--- config.mk ---
export PLATFORM = asap7
export DESIGN_NAME = song_reader_flat
export DESIGN_NICKNAME = d
export VERILOG_FILES = /design/src/rtl/song_reader_if.sv /design/src/rtl/song_reader.sv /design/src/flat_wrapper.sv
export SDC_FILE = /design/constraint.sdc
export NUM_CORES = 1
export LEC_CHECK = 0
export ABC_AREA = 1
export BUFFER_PORTS_ARGS = -buffer_cell BUFx2_ASAP7_75t_R
export CAP_MARGIN = 20
export CORE_MARGIN = 1
export CORE_UTILIZATION = 40
export CORNER = TC
export CTS_CLUSTER_SIZE = 40
export DETAILED_ROUTE_END_ITERATION = 7
export GPL_TIMING_DRIVEN = 0
export PLACE_DENSITY_LB_ADDON = 0.15
export SLEW_MARGIN = 20
export SYNTH_ARGS = -nofsm -noshare
export SYNTH_HDL_FRONTEND = slang
export SYNTH_SLANG_ARGS = --single-unit
--- constraint.sdc ---
# times in ps, capacitances in fF
create_clock -name clk -period 275 [get_ports clk]
set_clock_uncertainty 15 [all_clocks]
set_input_delay 13.75 -clock clk [delete_from_list [all_inputs] [get_ports clk]]
set_output_delay 13.75 -clock clk [all_outputs]
set_load 1 [all_outputs]
--- src/rtl/song_reader_if.sv ---
// song_reader_if: groups the player-facing and ROM-facing signals of the
// song sequencer.
//   play, song         : control from the user side
//   rom_dout, rom_addr : 128x12 song ROM read port (1-cycle latency)
//   note_done          : completion pulse from the note player
//   new_note, note,
//   duration           : note presentation to the player
//   song_done, busy    : status
// slave = sequencer side, master = environment side.
interface song_reader_if;
  logic        play;
  logic [1:0]  song;
  logic [11:0] rom_dout;
  logic        note_done;
  logic [6:0]  rom_addr;
  logic        new_note;
  logic [5:0]  note;
  logic [5:0]  duration;
  logic        song_done;
  logic        busy;

  modport slave (
    input  play, song, rom_dout, note_done,
    output rom_addr, new_note, note, duration, song_done, busy
  );

  modport master (
    output play, song, rom_dout, note_done,
    input  rom_addr, new_note, note, duration, song_done, busy
  );
endinterface

--- src/rtl/song_reader.sv ---
// song_reader: steps the ROM address through one of four 32-entry songs,
// unpacks {note, duration} words and hands each note to the player with a
// one-cycle new_note strobe, then waits for note_done before fetching the
// next entry. Handles play/pause, song select and end-of-song.
//   clk, reset : clock, synchronous active-high reset
//   bus        : song_reader_if.slave (see interface for signal list)
module song_reader (
  input  logic          clk,
  input  logic          reset,
  song_reader_if.slave  bus
);

  typedef enum logic [2:0] {IDLE, FETCH, WAIT_ROM, ISSUE, WAIT_DONE} state_e;

  state_e      state_q, state_d;
  logic [4:0]  idx_q, idx_d;
  logic [1:0]  song_q, song_d;
  logic [6:0]  addr_q, addr_d;
  logic [5:0]  note_q, note_d;
  logic [5:0]  dur_q, dur_d;
  logic        new_note_q, new_note_d;
  logic        done_q, done_d;

  always_comb begin
    state_d    = state_q;
    idx_d      = idx_q;
    song_d     = song_q;
    addr_d     = addr_q;
    note_d     = note_q;
    dur_d      = dur_q;
    new_note_d = 1'b0;
    done_d     = 1'b0;
    case (state_q)
      IDLE: begin
        if (bus.play) begin
          state_d = FETCH;
          // A fresh start or a new song restarts at entry 0; otherwise we
          // were paused and pick up where we left off.
          if (idx_q == 5'd0 || bus.song != song_q) begin
            song_d = bus.song;
            idx_d  = 5'd0;
            addr_d = {bus.song, 5'd0};
          end else begin
            addr_d = {song_q, idx_q};
          end
        end
      end
      FETCH: state_d = WAIT_ROM;
      WAIT_ROM: begin
        if (bus.rom_dout[5:0] == 6'd0) begin
          // Zero duration marks the end of the song.
          done_d  = 1'b1;
          idx_d   = 5'd0;
          state_d = IDLE;
        end else begin
          note_d     = bus.rom_dout[11:6];
          dur_d      = bus.rom_dout[5:0];
          new_note_d = 1'b1;
          state_d    = ISSUE;
        end
      end
      ISSUE: state_d = WAIT_DONE;
      WAIT_DONE: begin
        if (bus.note_done) begin
          if (idx_q == 5'd31) begin
            // Never run into the next song's address range.
            idx_d   = 5'd0;
            done_d  = 1'b1;
            state_d = IDLE;
          end else begin
            idx_d = idx_q + 5'd1;
            if (bus.play) begin
              state_d = FETCH;
              addr_d  = {song_q, idx_d};
            end else begin
              state_d = IDLE;
            end
          end
        end
      end
      default: state_d = IDLE;
    endcase
  end

  always_ff @(posedge clk) begin
    if (reset) begin
      state_q    <= IDLE;
      idx_q      <= 5'd0;
      song_q     <= 2'd0;
      addr_q     <= 7'd0;
      note_q     <= 6'd0;
      dur_q      <= 6'd0;
      new_note_q <= 1'b0;
      done_q     <= 1'b0;
    end else begin
      state_q    <= state_d;
      idx_q      <= idx_d;
      song_q     <= song_d;
      addr_q     <= addr_d;
      note_q     <= note_d;
      dur_q      <= dur_d;
      new_note_q <= new_note_d;
      done_q     <= done_d;
    end
  end

  assign bus.rom_addr  = addr_q;
  assign bus.new_note  = new_note_q;
  assign bus.note      = note_q;
  assign bus.duration  = dur_q;
  assign bus.song_done = done_q;
  assign bus.busy      = (state_q != IDLE);

endmodule

--- src/flat_wrapper.sv ---
// flat-port wrapper written by rule: the top's interface ports become plain ports
module song_reader_flat 
  (clk, reset, bus_play, bus_song, bus_rom_dout, bus_note_done, bus_rom_addr, bus_new_note, bus_note, bus_duration, bus_song_done, bus_busy);
  song_reader_if bus_i ();
  input  logic clk;
  input  logic reset;
  input wire logic [$bits(bus_i.play)-1:0] bus_play;
  input wire logic [$bits(bus_i.song)-1:0] bus_song;
  input wire logic [$bits(bus_i.rom_dout)-1:0] bus_rom_dout;
  input wire logic [$bits(bus_i.note_done)-1:0] bus_note_done;
  output wire logic [$bits(bus_i.rom_addr)-1:0] bus_rom_addr;
  output wire logic [$bits(bus_i.new_note)-1:0] bus_new_note;
  output wire logic [$bits(bus_i.note)-1:0] bus_note;
  output wire logic [$bits(bus_i.duration)-1:0] bus_duration;
  output wire logic [$bits(bus_i.song_done)-1:0] bus_song_done;
  output wire logic [$bits(bus_i.busy)-1:0] bus_busy;
  assign bus_i.play = bus_play;
  assign bus_i.song = bus_song;
  assign bus_i.rom_dout = bus_rom_dout;
  assign bus_i.note_done = bus_note_done;
  assign bus_rom_addr = bus_i.rom_addr;
  assign bus_new_note = bus_i.new_note;
  assign bus_note = bus_i.note;
  assign bus_duration = bus_i.duration;
  assign bus_song_done = bus_i.song_done;
  assign bus_busy = bus_i.busy;
  song_reader u_core (.clk(clk), .reset(reset), .bus(bus_i));
endmodule
--- asap7_excerpts/config.mk ---
# From asap7/config.mk (excerpt)
# A value set with ?= is a default, which the design's own settings replace.
export DONT_USE_CELLS          = *x1p*_ASAP7* *xp*_ASAP7*
export DONT_USE_CELLS          += SDF* ICG*
export PLACE_DENSITY ?= 0.60
export MIN_ROUTING_LAYER       ?= M2
export MIN_CLK_ROUTING_LAYER   ?= M4
export MAX_ROUTING_LAYER       ?= M7
--- asap7_excerpts/tech.lef ---
# From asap7/lef/asap7_tech_1x_201209.lef (excerpt)
LAYER M2
  TYPE ROUTING ;
  DIRECTION HORIZONTAL ;
  WIDTH 0.018 ;
  PITCH 0.045 0.036 ;
END M2
LAYER M3
  TYPE ROUTING ;
  DIRECTION VERTICAL ;
  PITCH 0.036 ;
  WIDTH 0.018 ;
END M3
LAYER M4
  TYPE ROUTING ;
  DIRECTION HORIZONTAL ;
  PITCH 0.048 ;
  WIDTH 0.024 ;
END M4
LAYER M5
  TYPE ROUTING ;
  DIRECTION VERTICAL ;
  PITCH 0.048 ;
  WIDTH 0.024 ;
END M5
LAYER M6
  TYPE ROUTING ;
  DIRECTION HORIZONTAL ;
  PITCH 0.064 ;
  WIDTH 0.032 ;
END M6
LAYER M7
  TYPE ROUTING ;
  DIRECTION VERTICAL ;
  PITCH 0.064 ;
  WIDTH 0.032 ;
  TYPE ROUTING ;
  DIRECTION VERTICAL ;
END M7
# From asap7/lef/asap7sc7p5t_28_R_1x_220121a.lef (excerpt)
SITE asap7sc7p5t
  CLASS CORE ;
  SIZE 0.054 BY 0.270 ;
END asap7sc7p5t
--- asap7_excerpts/setRC.tcl ---
# From asap7/setRC.tcl (excerpt)
# kohm/um and fF/um, for estimates until the routed wires are extracted.
set_layer_rc -layer M2 -resistance 4.62311E-02 -capacitance 1.84542E-01
set_layer_rc -layer M3 -resistance 3.63251E-02 -capacitance 1.53955E-01
set_layer_rc -layer M4 -resistance 2.03083E-02 -capacitance 1.89434E-01
set_layer_rc -layer M5 -resistance 1.93005E-02 -capacitance 1.71593E-01
set_layer_rc -layer M6 -resistance 1.18619E-02 -capacitance 1.76146E-01
set_layer_rc -layer M7 -resistance 1.25311E-02 -capacitance 1.47030E-01
set_wire_rc -signal -resistance 3.23151E-02 -capacitance 1.73323E-01
set_wire_rc -clock -resistance 5.13971E-02 -capacitance 1.44549E-01
--- asap7_excerpts/cells.lib ---
/* Excerpt of the cell library that the flow read, with its values unchanged. It holds, for a
   selection of cell families, the type with the most instances after synthesis (run 1). Some cells
   of the worst setup path after layout (run 1) are included. Delay tables are given for some arcs
   of that path, cut to the rows and columns near its slews and loads. Where several tables fit an
   arc's edges, the slowest sets its delay; tables that set no delay on this path are left out.
   Units and nominal conditions, the same in each file, are given once. Everything else is left out.
   */
/* asap7/lib/NLDM/asap7sc7p5t_AO_RVT_TT_nldm_211120.lib.gz */
library (asap7sc7p5t_AO_RVT_TT_nldm_211120) {
  delay_model : table_lookup;
  capacitive_load_unit (1,ff);
  leakage_power_unit : "1pW";
  time_unit : "1ps";
  voltage_unit : "1V";
  nom_temperature : 25;
  nom_voltage : 0.7;
  operating_conditions (PVT_0P7V_25C) {
    process : 1;
    temperature : 25;
    voltage : 0.7;
  }
  lu_table_template (delay_template_7x7_x1) {
    variable_1 : input_net_transition;
    variable_2 : total_output_net_capacitance;
  }
  cell (AOI21x1_ASAP7_75t_R) {
    area : 0.11664;
    leakage_power () {
      value : 126.959;
    }
    pin (Y) {
      direction : output;
      function : "(!A1 * !B) + (!A2 * !B)";
      max_capacitance : 23.04;
      timing () {
        related_pin : "A2";
        timing_sense : negative_unate;
        timing_type : combinational;
        cell_rise (delay_template_7x7_x1) {
          index_1 ("10, 20");
          index_2 ("0.72, 1.44, 2.88");
          values ( \
            "11.6247, 14.4887, 20.0967", \
            "14.1163, 17.1697, 22.8172" \
          );
        }
      }
    }
    pin (A1) {
      direction : input;
      capacitance : 1.11252;
    }
    pin (A2) {
      direction : input;
      capacitance : 0.963289;
    }
    pin (B) {
      direction : input;
      capacitance : 1.13437;
    }
  }
}
/* asap7/lib/NLDM/asap7sc7p5t_INVBUF_RVT_TT_nldm_220122.lib.gz */
library (asap7sc7p5t_INVBUF_RVT_TT_nldm_211120) {
  lu_table_template (delay_template_7x7_x1) {
    variable_1 : input_net_transition;
    variable_2 : total_output_net_capacitance;
  }
  cell (BUFx6f_ASAP7_75t_R) {
    area : 0.1458;
    pin (Y) {
      direction : output;
      function : "A";
      max_capacitance : 184.32;
      timing () {
        related_pin : "A";
        timing_sense : positive_unate;
        timing_type : combinational;
        cell_fall (delay_template_7x7_x1) {
          index_1 ("10, 20, 40");
          index_2 ("5.76, 11.52");
          values ( \
            "19.9362, 23.7036", \
            "23.4789, 27.2467", \
            "29.6023, 33.501" \
          );
        }
      }
    }
    pin (A) {
      direction : input;
      capacitance : 1.20287;
    }
  }
  cell (INVx1_ASAP7_75t_R) {
    area : 0.04374;
    leakage_power () {
      value : 51.1588;
    }
    pin (Y) {
      direction : output;
      function : "!A";
      max_capacitance : 46.08;
    }
    pin (A) {
      direction : input;
      capacitance : 0.619928;
    }
  }
  cell (INVx2_ASAP7_75t_R) {
    area : 0.05832;
    pin (Y) {
      direction : output;
      function : "!A";
      max_capacitance : 92.16;
      timing () {
        related_pin : "A";
        timing_sense : negative_unate;
        timing_type : combinational;
        cell_rise (delay_template_7x7_x1) {
          index_1 ("5, 10, 20");
          index_2 ("1.44, 2.88");
          values ( \
            "6.49347, 9.41474", \
            "8.27935, 11.1874", \
            "11.0707, 14.8192" \
          );
        }
      }
    }
    pin (A) {
      direction : input;
      capacitance : 1.19281;
    }
  }
}
/* asap7/lib/NLDM/asap7sc7p5t_OA_RVT_TT_nldm_211120.lib.gz */
library (asap7sc7p5t_OA_RVT_TT_nldm_211120) {
  lu_table_template (delay_template_7x7_x1) {
    variable_1 : input_net_transition;
    variable_2 : total_output_net_capacitance;
  }
  cell (OA21x2_ASAP7_75t_R) {
    area : 0.10206;
    leakage_power () {
      value : 177.822;
    }
    pin (Y) {
      direction : output;
      function : "(A1 * B) + (A2 * B)";
      max_capacitance : 92.16;
    }
    pin (A1) {
      direction : input;
      capacitance : 0.554684;
    }
    pin (A2) {
      direction : input;
      capacitance : 0.584891;
    }
    pin (B) {
      direction : input;
      capacitance : 0.572654;
    }
  }
  cell (OAI21x1_ASAP7_75t_R) {
    area : 0.11664;
    pin (Y) {
      direction : output;
      function : "(!A1 * !A2) + (!B)";
      max_capacitance : 46.08;
      timing () {
        related_pin : "B";
        timing_sense : negative_unate;
        timing_type : combinational;
        when : "(!A1 * A2)";
        cell_fall (delay_template_7x7_x1) {
          index_1 ("10, 20, 40");
          index_2 ("0.72, 1.44");
          values ( \
            "9.81541, 11.8825", \
            "12.418, 15.0063", \
            "15.9785, 19.4435" \
          );
        }
      }
    }
    pin (A1) {
      direction : input;
      capacitance : 1.1124;
    }
    pin (A2) {
      direction : input;
      capacitance : 0.952497;
    }
    pin (B) {
      direction : input;
      capacitance : 1.25069;
    }
  }
}
/* asap7/lib/NLDM/asap7sc7p5t_SEQ_RVT_TT_nldm_220123.lib */
library (asap7sc7p5t_SEQ_RVT_TT_nldm_220123) {
  lu_table_template (delay_template_7x7) {
    variable_1 : input_net_transition;
    variable_2 : total_output_net_capacitance;
  }
  cell (DFFHQNx1_ASAP7_75t_R) {
    area : 0.2916;
    leakage_power () {
      value : 229.737;
    }
    pin (QN) {
      direction : output;
      function : "IQN";
      max_capacitance : 46.08;
      timing () {
        related_pin : "CLK";
        timing_sense : non_unate;
        timing_type : rising_edge;
        cell_rise (delay_template_7x7) {
          index_1 ("20, 40");
          index_2 ("2.88, 5.76");
          values ( \
            "64.6866, 77.9935", \
            "70.0953, 83.3979" \
          );
        }
      }
    }
    pin (CLK) {
      direction : input;
      capacitance : 0.474736;
    }
    pin (D) {
      direction : input;
      capacitance : 0.558822;
    }
    ff (IQN,IQNN) {
      clocked_on : "CLK";
      next_state : "!D";
    }
  }
}
/* asap7/lib/NLDM/asap7sc7p5t_SIMPLE_RVT_TT_nldm_211120.lib.gz */
library (asap7sc7p5t_SIMPLE_RVT_TT_nldm_211120) {
  lu_table_template (delay_template_7x7_x1) {
    variable_1 : input_net_transition;
    variable_2 : total_output_net_capacitance;
  }
  cell (NAND2x2_ASAP7_75t_R) {
    area : 0.1458;
    pin (Y) {
      direction : output;
      function : "(!A) + (!B)";
      max_capacitance : 92.16;
      timing () {
        related_pin : "B";
        timing_sense : negative_unate;
        timing_type : combinational;
        cell_rise (delay_template_7x7_x1) {
          index_1 ("20, 40, 80");
          index_2 ("1.44, 2.88, 5.76");
          values ( \
            "13.4508, 16.9193, 22.8014", \
            "17.9853, 22.6464, 30.0821", \
            "24.4276, 30.8978, 40.9095" \
          );
        }
      }
    }
    pin (A) {
      direction : input;
      capacitance : 1.92205;
    }
    pin (B) {
      direction : input;
      capacitance : 2.03952;
    }
  }
  cell (NOR2x1_ASAP7_75t_R) {
    area : 0.08748;
    leakage_power () {
      value : 82.0628;
    }
    pin (Y) {
      direction : output;
      function : "(!A * !B)";
      max_capacitance : 46.08;
    }
    pin (A) {
      direction : input;
      capacitance : 1.00136;
    }
    pin (B) {
      direction : input;
      capacitance : 1.01718;
    }
  }
  cell (NOR2x2_ASAP7_75t_R) {
    area : 0.1458;
    pin (Y) {
      direction : output;
      function : "(!A * !B)";
      max_capacitance : 92.16;
      timing () {
        related_pin : "B";
        timing_sense : negative_unate;
        timing_type : combinational;
        cell_fall (delay_template_7x7_x1) {
          index_1 ("20, 40, 80");
          index_2 ("2.88, 5.76");
          values ( \
            "14.945, 20.0166", \
            "19.7415, 26.3428", \
            "26.1443, 35.2838" \
          );
        }
      }
    }
    pin (A) {
      direction : input;
      capacitance : 1.93079;
    }
    pin (B) {
      direction : input;
      capacitance : 2.05083;
    }
  }
}
* Word level (Yosys, flattened, before mapping) *
Cells that the tools add are included.

operators by class
  add/sub/neg operators = 1
  multiply operators = 0
  div/mod/pow operators = 0
  magnitude comparators = 0
  eq/ne operators = 12
  shift operators = 0
  mux-type cells = 23
  bitwise operators = 2
  reduce and logical (&&, ||, !) cells = 13

operators by type and width
  kind                                                                     count
  7-bit 2-to-1 mux                                                         5
  5-bit 2-to-1 mux                                                         5
  3-bit case mux with 5 select lines                                       1
  5-bit case mux with 3 select lines                                       1
  7-bit case mux with 2 select lines                                       1
  5-bit AND reduction                                                      2
  3-bit 2-to-1 mux                                                         3
  2-bit inequality test, second input constant                             4
  3-bit by 2-bit equality test with 1-bit output, second input constant    2
  6-bit zero test                                                          1
  3-bit nonzero test                                                       2
  5-bit by 1-bit adder with 5-bit output, second input constant            1
  5-bit equality test, second input constant                               1
  5-bit zero test                                                          1
  1-bit 2-to-1 mux                                                         5
  2-bit by 1-bit inequality test with 1-bit output, second input constant  2
  2-bit AND reduction                                                      2
  3-bit by 1-bit equality test with 1-bit output, second input constant    1
  3-bit equality test, second input constant                               1
  3-bit zero test                                                          1
  3-bit AND reduction                                                      1
  2-bit 2-to-1 mux                                                         1
  2-bit inequality test                                                    1
  1-bit inverter                                                           2
  4 further kinds                                                          4

storage, ports and cells
  register bits after elaboration = 31
  latch bits = 0
  RAM bits = 0
  memory bits (read-only) = 0
  input port bits = 18
  logic and storage cells = 59
  memories kept = 0

* Longest topological paths before layout *
Gate-level depths: netlist (run 1).

  depth in word-level cells = 5
  mapped depth = 9
  mapped depth without buffers = 8

* Least setup slack after synthesis (run 1) *
No wires, ideal clock.

  path kind = register to register
  start = register u_core.idx_q[0]
  end = register u_core.addr_q[2], in the netlist u_core.bus.rom_addr[2]
  setup time = 17.5 ps
  arrival time = 222.4 ps
  data required time = 242.5 ps
  slack = 20.1 ps
  stages on the path, launching flop included = 9
  buffers on the path = 1
  clock period less this slack = 254.9 ps
  cell sequence = DFFHQNx1 > NOR2x2 > NAND2x2 > NOR2x2 > NAND2x2 > NAND2x2 > BUFx6f > AOI21x1 > OA21x2

on the way
  word-level cells in the longest chain between the ends = 5
  elaborated cells on any way between the ends = 12

ends and longest elaborated chain
  what                                                                              RTL line                              source
  from (decl)                                                                       song_reader.sv:16                     logic [4:0] idx_q, idx_d;
  from (signal assigned)                                                            song_reader.sv:97                     idx_q <= idx_d;
  5-bit by 1-bit adder with 5-bit output / 5-bit zero test (equally long branches)  song_reader.sv:71, song_reader.sv:39
  7-bit 2-to-1 mux / 1-bit logical OR (equally long branches)                       song_reader.sv:72, song_reader.sv:39
  7-bit 2-to-1 mux (on tied branches)                                               song_reader.sv:65, song_reader.sv:39
  7-bit 2-to-1 mux (on tied branches)                                               song_reader.sv:64, song_reader.sv:35
  7-bit case mux with 2 select lines                                                song_reader.sv:33                     case (state_q)
  to (signal assigned)                                                              song_reader.sv:99                     addr_q <= addr_d;
  to (decl)                                                                         song_reader.sv:18                     logic [6:0] addr_q, addr_d;

Several ways; a longest one is shown, not always the timed one. The select of a mux whose other input is x is not followed.
A chain may end at the register's enable or synchronous reset.

* Worst setup path after layout (run 1) *
  start = register u_core.idx_q[0]
  end = register u_core.addr_q[1], in the netlist u_core.bus.rom_addr[1]

Same word-level chain as after synthesis.

* The excerpt's cells in the synthesized netlist (run 1) *
cells by type
  library cell                   count  total area (um2)
  INVx1                          36     1.575
  DFFHQNx1                       31     9.040
  OA21x2                         29     2.960
  AOI21x1                        16     1.866
  NOR2x1                         16     1.400
  OAI21x1                        9      1.050
  NAND2x2                        7      1.021
  NOR2x2                         5      0.729
  INVx2                          5      0.292
  BUFx6f                         1      0.146
  types not in the excerpt (11)  50     5.336
  total                          205    25.413

* Slew, load and delay along the final worst setup path (run 1) *
Extracted parasitics: loads include the wires, and delays are computed at the effective capacitance, not at the whole load.

launch
  path kind = register to register
  launch clock arrival = 50.7 ps

arc by arc
  library cell  pins       edge in and out  wire delay to the input (ps)  input transition (ps)  load (fF)  cell delay (ps)  arrival at the output (ps)
  DFFHQNx1      CLK -> QN  rise -> rise     0.0                           32.0                   4.22       73.9             124.6
  NOR2x2        B -> Y     rise -> fall     0.5                           50.0                   4.89       26.1             151.2
  NAND2x2       B -> Y     fall -> rise     0.6                           30.1                   2.75       19.4             171.3
  NOR2x2        B -> Y     rise -> fall     0.1                           22.7                   3.18       16.0             187.4
  NAND2x2       B -> Y     fall -> rise     0.4                           26.4                   3.42       19.8             207.5
  NAND2x2       B -> Y     rise -> fall     0.3                           26.2                   4.27       16.6             224.4
  BUFx6f        A -> Y     fall -> fall     1.0                           21.6                   9.89       26.0             251.4
  AOI21x1       A2 -> Y    fall -> rise     0.4                           17.6                   1.29       15.9             267.7
  OAI21x1       B -> Y     rise -> fall     0.1                           19.8                   1.39       14.7             282.5
  INVx2         A -> Y     fall -> rise     0.1                           16.2                   0.61       8.0              290.6

at the end point
  arrival time = 290.7 ps
  data required time = 298.9 ps
  slack = 8.2 ps

==> run metrics, run 1 <==
run status complete, no violations; DR iter-0 viols 15; DR vias approximately 2.0k; Worst path most repeated cell NAND2x2; reg2reg setup slack around 8 ps; DR WL/cell ~1.3 µm; Top delay family on crit path simple AND/OR/NAND/NOR gates; largest net degree at the start of global routing 11; CP Data Required Time between 200 and 300 ps; register area share after synthesis 35.6%; I/O Pins 40; post-route ant nets 0; fill cell count between 300 and 400; detailed-route wire length 488 µm; WP buf/inv 2; TritonCTS clock tree built; CP max-delay cell DFFHQNx1; Post-Synthesis Cells 205; Synth cell types 21; endpoint class of the critical path flop; Synth area leaders DFFHQNx1 (36%), OA21x2 (12%), AOI21x1 (7.3%); MaxCap Viol Count 0; total grt overflow 0; area delta synth->final 38.3%; Worst Path Arrival between 200 and 300 ps; Die W ~10 µm; Clock Path Buffers 2; Syn Std Cell Area 25.4 µm²; gpl congestion 0.516; die area 99.4 µm²; Min-Delay Path Class in -> reg; Post-Syn Area per Cell roughly 0.12 µm²; flop and latch count out of synthesis 31; shortest period the worst path allows ~270 ps; top-area cell type share of the netlist area a little over a third; Starting Density about two fifths; final total power between 0.4 and 0.5 mW; endpoints failing hold 0; Slew Limit Headroom 76.0%; busiest grt layer M3; kind of critical path reg -> reg; M4 usage under 10%; Max FO, Critical Path 10; Detailed Routing Iterations Pass 1 4; Final setup viols 0; fin crit share 97.0%; vias in the first global route approximately 2.0k; chip height 9.97 µm; Buffers on Ports 39; pwr/cell area about 13000 nW/µm²; H-tree depth 2; Pleak roughly 32 nW; row cnt 29; peak supply drop around 0.0031 V; Vias/cell around 5.4; type of origin of the critical path flop; TNS Setup 0 ps; Yosys warnings 1; core area about 62 µm²; Critical Path, Cell by Cell NOR2x2 > NAND2x2 > NOR2x2 > NAND2x2 > NAND2x2 > BUFx6f > AOI21x1 > OAI21x1 > INVx2; pre-CTS setup slack ~0.86 ps; Slew @ Worst Pin ~77 ps; DRC viols 0; cell taking the most area after synthesis DFFHQNx1; Final Worst Setup Slack roughly 8.2 ps; Worst path max stage delay 74 ps; Slew Viols, Final 0; total global-route track usage about 6.4%; M3 GRT Util 13.4%; HPWL after DPL about 350 µm; Clock Latency Late Sink ~52 ps; fmax around 3700 MHz; TritonCTS Buffers 5; clock root buffer master BUFx2; Post-Syn Nets about 220; CTS Sinks 31; GR Layer Usage M2 between 10% and 20%; share of post-route cells with drive strength above 1 53.4%; clock-pin slew on the worst setup and hold paths roughly 35 ps; Final Net Count 322; first-pass GRT wire length 811 µm; antenna fix cells 0
-- report_power, final --
group	switching, mW	total (mW)	internal, mW
Clock	0.0489	0.122	0.0732
Combinational	0.0902	0.173	0.0832
Sequential	0.0115	0.178	0.166
Total	0.151	0.473	0.323
-- synthesized netlist by cell type --
master    instances
INVx1            36
DFFHQNx1         31
OA21x2           29
AOI21x1          16
NOR2x1           16
OAI21x1           9
AO21x1            8
NAND2x1           8
NAND3x1           8
AND3x1            7
NAND2x2           7
AND2x2            5
INVx2             5
NOR2x2            5
AOI211x1          3
OR2x2             3
BUFx2             2
BUFx3             2
OR3x1             2
XOR2x2            2
BUFx6f            1
-- state kept, by name (all words and copies together), names as in the netlist --
register,flops
u_core.state_q,3
u_core.bus.song_done,1
u_core.song_q,2
u_core.idx_q,5
u_core.bus.rom_addr,7
u_core.bus.duration,6
u_core.bus.note,6
u_core.bus.new_note,1
-- final timing paths --
| check | startpoint | cells after the start | to |
|---|---|---|---|
| min reg2reg | u_core.bus.rom_addr[0] | 3 | u_core.bus.rom_addr[0] |
| min | bus_note_done | 5 | u_core.state_q[2] |
| max reg2reg | u_core.idx_q[0] | 9 | u_core.bus.rom_addr[1] |
| max | u_core.idx_q[0] | 9 | u_core.bus.rom_addr[1] |
-- layout by cell type, fill, tap and decap left out, drive strengths merged --
cell      n
AND2      5
AND3      7
AO21      8
AOI21    16
AOI211    3
BUF     105
DFFHQN   31
INV      41
NAND2    15
NAND3     8
NOR2     21
OA21     29
OAI21     9
OR2       3
OR3       2
XOR2      2
-- final cells by class --
type                       count  area (µm²)  share of cell area (%)
timing repair buffer          92        6.90                    19.6
clock buffer                   8        1.08                    3.07
tap                           58        1.69                    4.81
inverter                      41        1.87                    5.31
multi-input combinational    128        14.1                    40.1
buffer                         5       0.467                    1.33
sequential                    31        9.05                    25.8
-- through the flow --
stage / hold WS (ps) / std cells / area, µm² / util (%)
floorplan: 5.17 / 205 / 25.4 / -
global placement: 26.1 / 302 / 29.9 / 48.2
detailed placement: 26.1 / 302 / 29.9 / 48.2
CTS: 0.488 / 356 / 34.4 / 55.4
global route: 0.370 / 363 / 35.2 / 56.6
finish: 0.602 / 363 / 35.2 / 56.6
-- routing by layer --
metal | routed length [µm] | up-vias
M1 | - | 851
M2 | 184 | 1023
M3 | 245 | 69
M4 | 35 | 30
M5 | 22 | 0
M6 | 0 | 0
M7 | 0 | -
-- repair_timing --
| item | in CTS | in global routing |
|---|---|---|
| hold endpoints to repair | 24 | 0 |
| endpoints found under the setup margin | 5 | 15 |
| resized for setup | 0 | 2 |
| setup buffers | 2 | 7 |
| hold buffers | 44 | 0 |
| pin swaps | 2 | 0 |
-- kinds of logic after synthesis --
family	count (synthesis)	synth area share, %
AND/OR/NAND/NOR	61	26.0
AO/OA/AOI/OAI	65	27.9
flip-flops	31	35.6
buffers and inverters	46	9.18
XOR/XNOR	2	1.26
-- worst reg2reg max path, delay by kind of cell, from the launching register on --
kind | cells | stage delay, ps
flops | 1 | 74
buf+inv | 2 | 35
simple gates | 5 | 100
compound gates | 2 | 31
Power figures use the tool's default switching activity.
==> run 2, diff against run 1 <==
CORE_UTILIZATION = 31   (was 40)
HOLD_SLACK_MARGIN = 8.0   (was unset)
==> run metrics, run 2 (synthesized netlist as in run 1, its figures left out) <==
TritonCTS Buffers 5; total global-route track usage roughly 5.4%; placed cells between 300 and 400; Clock Latency Late Sink ~52 ps; Pleak ~32 nW; total grt overflow 0; Finished Layout Cells roughly 380; gpl congestion between 0.5 and 0.6; Final setup viols 0; post-route ant nets 0; first-pass GRT wire length roughly 850 µm; max FFs per register 7; RSZ-0062 raised after global routing true; DR WL/cell between 1 and 1.5 µm; largest net degree at the start of global routing 11; Detailed Routing Iterations Pass 1 3; Critical Path, Cell by Cell INVx1 > NAND3x1 > AOI21x1 > BUFx3 > OA21x2 > OA21x2; Vias/cell between 5 and 6; core area 80.4 µm²; fill cell count ~480; Clock Path Buffers 2; Final Worst Setup Slack around 10 ps; pre-CTS setup slack 2.26 ps; clock-pin slew on the worst setup and hold paths 33 ps; Starting Density 31.6%; vias in the first global route approximately 2k; peak supply drop 0.00266 V; area delta synth->final 39.0%; Buffers on Ports 39; TNS Setup 0 ps; Max FO, Critical Path 10; Slew Limit Headroom 76.5%; DR vias around 2.0k; fin area roughly 35 µm²; Fin Hold WS approximately 15 ps; Final Net Count roughly 330; most common cell after layout, fill and taps aside BUFx2; endpoints failing hold 0; DR iter-0 viols 21; die area between 100 and 150 µm²; MaxCap Viol Count 0; antenna fix cells 0; DRC viols 0; H-tree depth 2; clock root buffer master BUFx2; I/O Pins 40; run status complete, no violations; Top delay family on crit path compound AO/OA/AOI/OAI gates; shortest period the worst path allows between 200 and 300 ps; final total power between 0.4 and 0.5 mW; pwr/cell area 12400 nW/µm²; CP max-delay cell DFFHQNx1; type of origin of the critical path flop; detailed-route wire length 506 µm; Worst path most repeated cell OA21x2; commonest cells after routing, fill and taps aside BUFx2 (95), INVx1 (36), DFFHQNx1 (30); Min-Delay Path Class in -> reg; endpoint class of the critical path flop; kind of critical path reg -> reg; share of post-route cells with drive strength above 1 a little over half; CTS Sinks 31; fin crit share between 90% and 100%; row cnt 33; Worst Path Arrival ~300 ps; Die W about 11 µm; TritonCTS clock tree built; WP buf/inv 2; Slew Viols, Final 0; Slew @ Worst Pin about 75 ps; fmax 3780 MHz; Worst path max stage delay approximately 72 ps; CP Data Required Time a little over 300 ps; Placed Area around 30 µm²; chip height roughly 11 µm; Core Util, Final between 40% and 50%; HPWL after DPL 373 µm
[run 2: changes by cell type in the layout (fill, tap and decap cells not counted)]
cell	previous run	this run
BUFx6f	2	1
BUFx3	10	11
NOR2x1	15	16
BUFx24	1	0
NOR2x2	6	5
BUFx2	91	95
INVx3	0	1
BUFx4f	0	1
[run 2: worst reg2reg max path, stage by stage, from the launching register on]
cell and delay [ps]:
DFFHQNx1 72, INVx1 24, NAND3x1 21, AOI21x1 37
BUFx3 37, OA21x2 27, OA21x2 21
[run 2: per-layer routing]
metal / vias up / wire (µm) / global-route usage, %
M1: 861 / - / -
M2: 1009 / 216 / 11.8
M3: 63 / 237 / 10.5
M4: 32 / 24 / 1.77
M5: 0 / 27 / 2.56
M6: 0 / 0 / 0
M7: - / 0 / 0
[run 2: power breakdown]
| part | total (mW) | leakage (nW) | switching [mW] | internal [mW] |
|---|---|---|---|---|
| registers | 0.177 | 6.96 | 0.0109 | 0.166 |
| clock network | 0.0903 | 0.861 | 0.0486 | 0.0417 |
| logic | 0.172 | 23.8 | 0.0896 | 0.0822 |
| total | 0.440 | 31.7 | 0.149 | 0.290 |
[run 2: final cells by class]
cell class | count | area (µm²) | area share (%)
clock buffer | 7 | 0.685 | 1.94
clock inverter | 1 | 0.0729 | 0.206
buffer | 5 | 0.467 | 1.32
tap | 66 | 1.92 | 5.45
sequential | 31 | 9.05 | 25.6
inverter | 41 | 1.87 | 5.28
timing repair buffer | 97 | 7.20 | 20.4
multi-input combinational | 128 | 14.0 | 39.8
[run 2: final timing paths]
path / from / cells after the start / endpoint / slack, ps
max: u_core.state_q[1] / 6 / u_core.bus.note[2] / 10
min: bus_rom_dout[6] / 5 / u_core.bus.note[0] / 15
min reg2reg: u_core.bus.rom_addr[0] / 3 / u_core.bus.rom_addr[0] / 49
max reg2reg: u_core.state_q[1] / 6 / u_core.bus.note[2] / 10
[run 2: timing repair]
action / 4_1_cts / 5_1_grt
pin swaps: 0 / 2
hold buffers: 49 / 0
endpoints found under the hold margin: 28 / 0
resized for setup: 0 / 1
setup buffers: 2 / 7
endpoints found under the setup margin: 4 / 17
==> run 3, diff against run 2 <==
BUFFER_PORTS_ARGS = unset   (was -buffer_cell BUFx2_ASAP7_75t_R)
CTS_BUF_LIST = BUFx8_ASAP7_75t_R   (was unset)
DONT_BUFFER_PORTS = 1   (was unset)
==> run metrics, run 3 (synthesized netlist as in run 1, its figures left out) <==
run status complete, no violations; fin area 32.8 µm²; gpl congestion 0.550; Clock Path Buffers 2; type of origin of the critical path flop; I/O Pins 40; CP Data Required Time 296 ps; share of post-route cells with drive strength above 1 a little under half; Vias/cell about 5.6; endpoints failing hold 0; Die W between 10 and 15 µm; DR WL/cell between 1.5 and 2 µm; row cnt 33; Final Net Count about 290; MaxCap Viol Count 0; HPWL after DPL 375 µm; Detailed Routing Iterations Pass 1 4; Clock Latency Late Sink around 46 ps; first-pass GRT wire length 862 µm; Worst path most repeated cell NAND2x2; Slew @ Worst Pin roughly 76 ps; H-tree depth 2; post-route ant nets 0; CTS-repair resized insts 0; Buffers on Ports 0; largest net degree at the start of global routing 11; Max FO, Critical Path 10; Min-Delay Path Class in -> reg; kind of critical path reg -> reg; CP max-delay cell DFFHQNx1; shortest period the worst path allows approximately 260 ps; most common cell after layout, fill and taps aside BUFx2; Final setup viols 0; fill cell count between 400 and 500; core area 80.4 µm²; TNS Setup 0 ps; TritonCTS clock tree built; max FFs per register 7; Worst Path Arrival 285 ps; DR iter-0 viols 17; fmax roughly 3800 MHz; DR vias around 1.9k; pwr/cell area about 14000 nW/µm²; total grt overflow 0; total global-route track usage approximately 5.6%; TritonCTS Buffers 5; vias in the first global route 1898; Slew Limit Headroom 76.2%; die area approximately 120 µm²; clock root buffer master BUFx8; endpoint class of the critical path flop; Finished Layout Cells around 340; placed cells roughly 270; Pleak ~28 nW; commonest cells after routing, fill and taps aside BUFx2 (54), INVx1 (37), DFFHQNx1 (31); CTS Sinks 31; DRC viols 0; detailed-route wire length between 500 and 600 µm; area delta synth->final 29.2%; clock-pin slew on the worst setup and hold paths ~14 ps; Critical Path, Cell by Cell NOR2x1 > NAND2x2 > NOR2x2 > NAND2x2 > NAND2x2 > BUFx6f > AOI21x1 > OA21x2; Starting Density a little under a third; chip height roughly 11 µm; Slew Viols, Final 0; peak supply drop 0.00371 V; antenna fix cells 0; Worst path max stage delay 69 ps; Placed Area 27.3 µm²; fin crit share 96.3%
run 3: critical path, delay by kind of cell (launching register included):
| family | cells | cell delay, ps |
|---|---|---|
| simple gates | 5 | 102 |
| flops | 1 | 69 |
| compound gates | 2 | 37 |
| buf+inv | 1 | 27 |
run 3: report_power, final:
part           internal (mW)  switching (mW)
Clock                 0.0865          0.0480
Sequential             0.169          0.0112
Combinational         0.0658          0.0851
run 3: cell type report:
cell class | count | area (µm²) | area share [%]
multi-input combinational | 128 | 14.0 | 42.8
inverter | 41 | 1.87 | 5.68
clock inverter | 1 | 0.0437 | 0.133
timing repair buffer | 57 | 4.23 | 12.9
sequential | 31 | 9.04 | 27.5
clock buffer | 7 | 1.22 | 3.73
tap | 66 | 1.92 | 5.86
buffer | 5 | 0.467 | 1.42
run 3: through the flow:
step	total power, mW	util, %	setup WS (ps)	hold slack, ps
2_1_floorplan	0.305	-	20.1	5.17
6_report	0.465	40.9	10.2	9.31
5_1_grt	0.481	40.9	-0.536	10.2
3_5_place_dp	0.319	34.0	-1.06	6.69
3_3_place_gp	0.319	34.0	1.07	6.58
4_1_cts	0.467	40.3	0.735	8.31
run 3: final timing paths:
check	start	end	slack, ps	depth (start not counted)
worst max-delay path	u_core.idx_q[3]	u_core.bus.rom_addr[5]	10	8
worst min-delay path	bus_song[1]	u_core.song_q[1]	9	5
worst max register to register	u_core.idx_q[3]	u_core.bus.rom_addr[5]	10	8
worst min register to register	u_core.bus.rom_addr[1]	u_core.bus.rom_addr[1]	51	3
run 3: repair_timing:
action | 4_1_cts | 5_1_grt
setup buffers | 0 | 5
setup endpoints to repair | 0 | 5
hold endpoints to repair | 30 | 0
hold buffers | 52 | 0
run 3: metal layers:
| layer | global-route usage, % | vias up | wire (µm) |
|---|---|---|---|
| M7 | 0 | - | 0 |
| M6 | 0 | 0 | 0 |
| M5 | 2.42 | 0 | 27 |
| M4 | 1.81 | 29 | 28 |
| M3 | 11.1 | 69 | 241 |
| M2 | 11.8 | 992 | 221 |
| M1 | - | 781 | - |
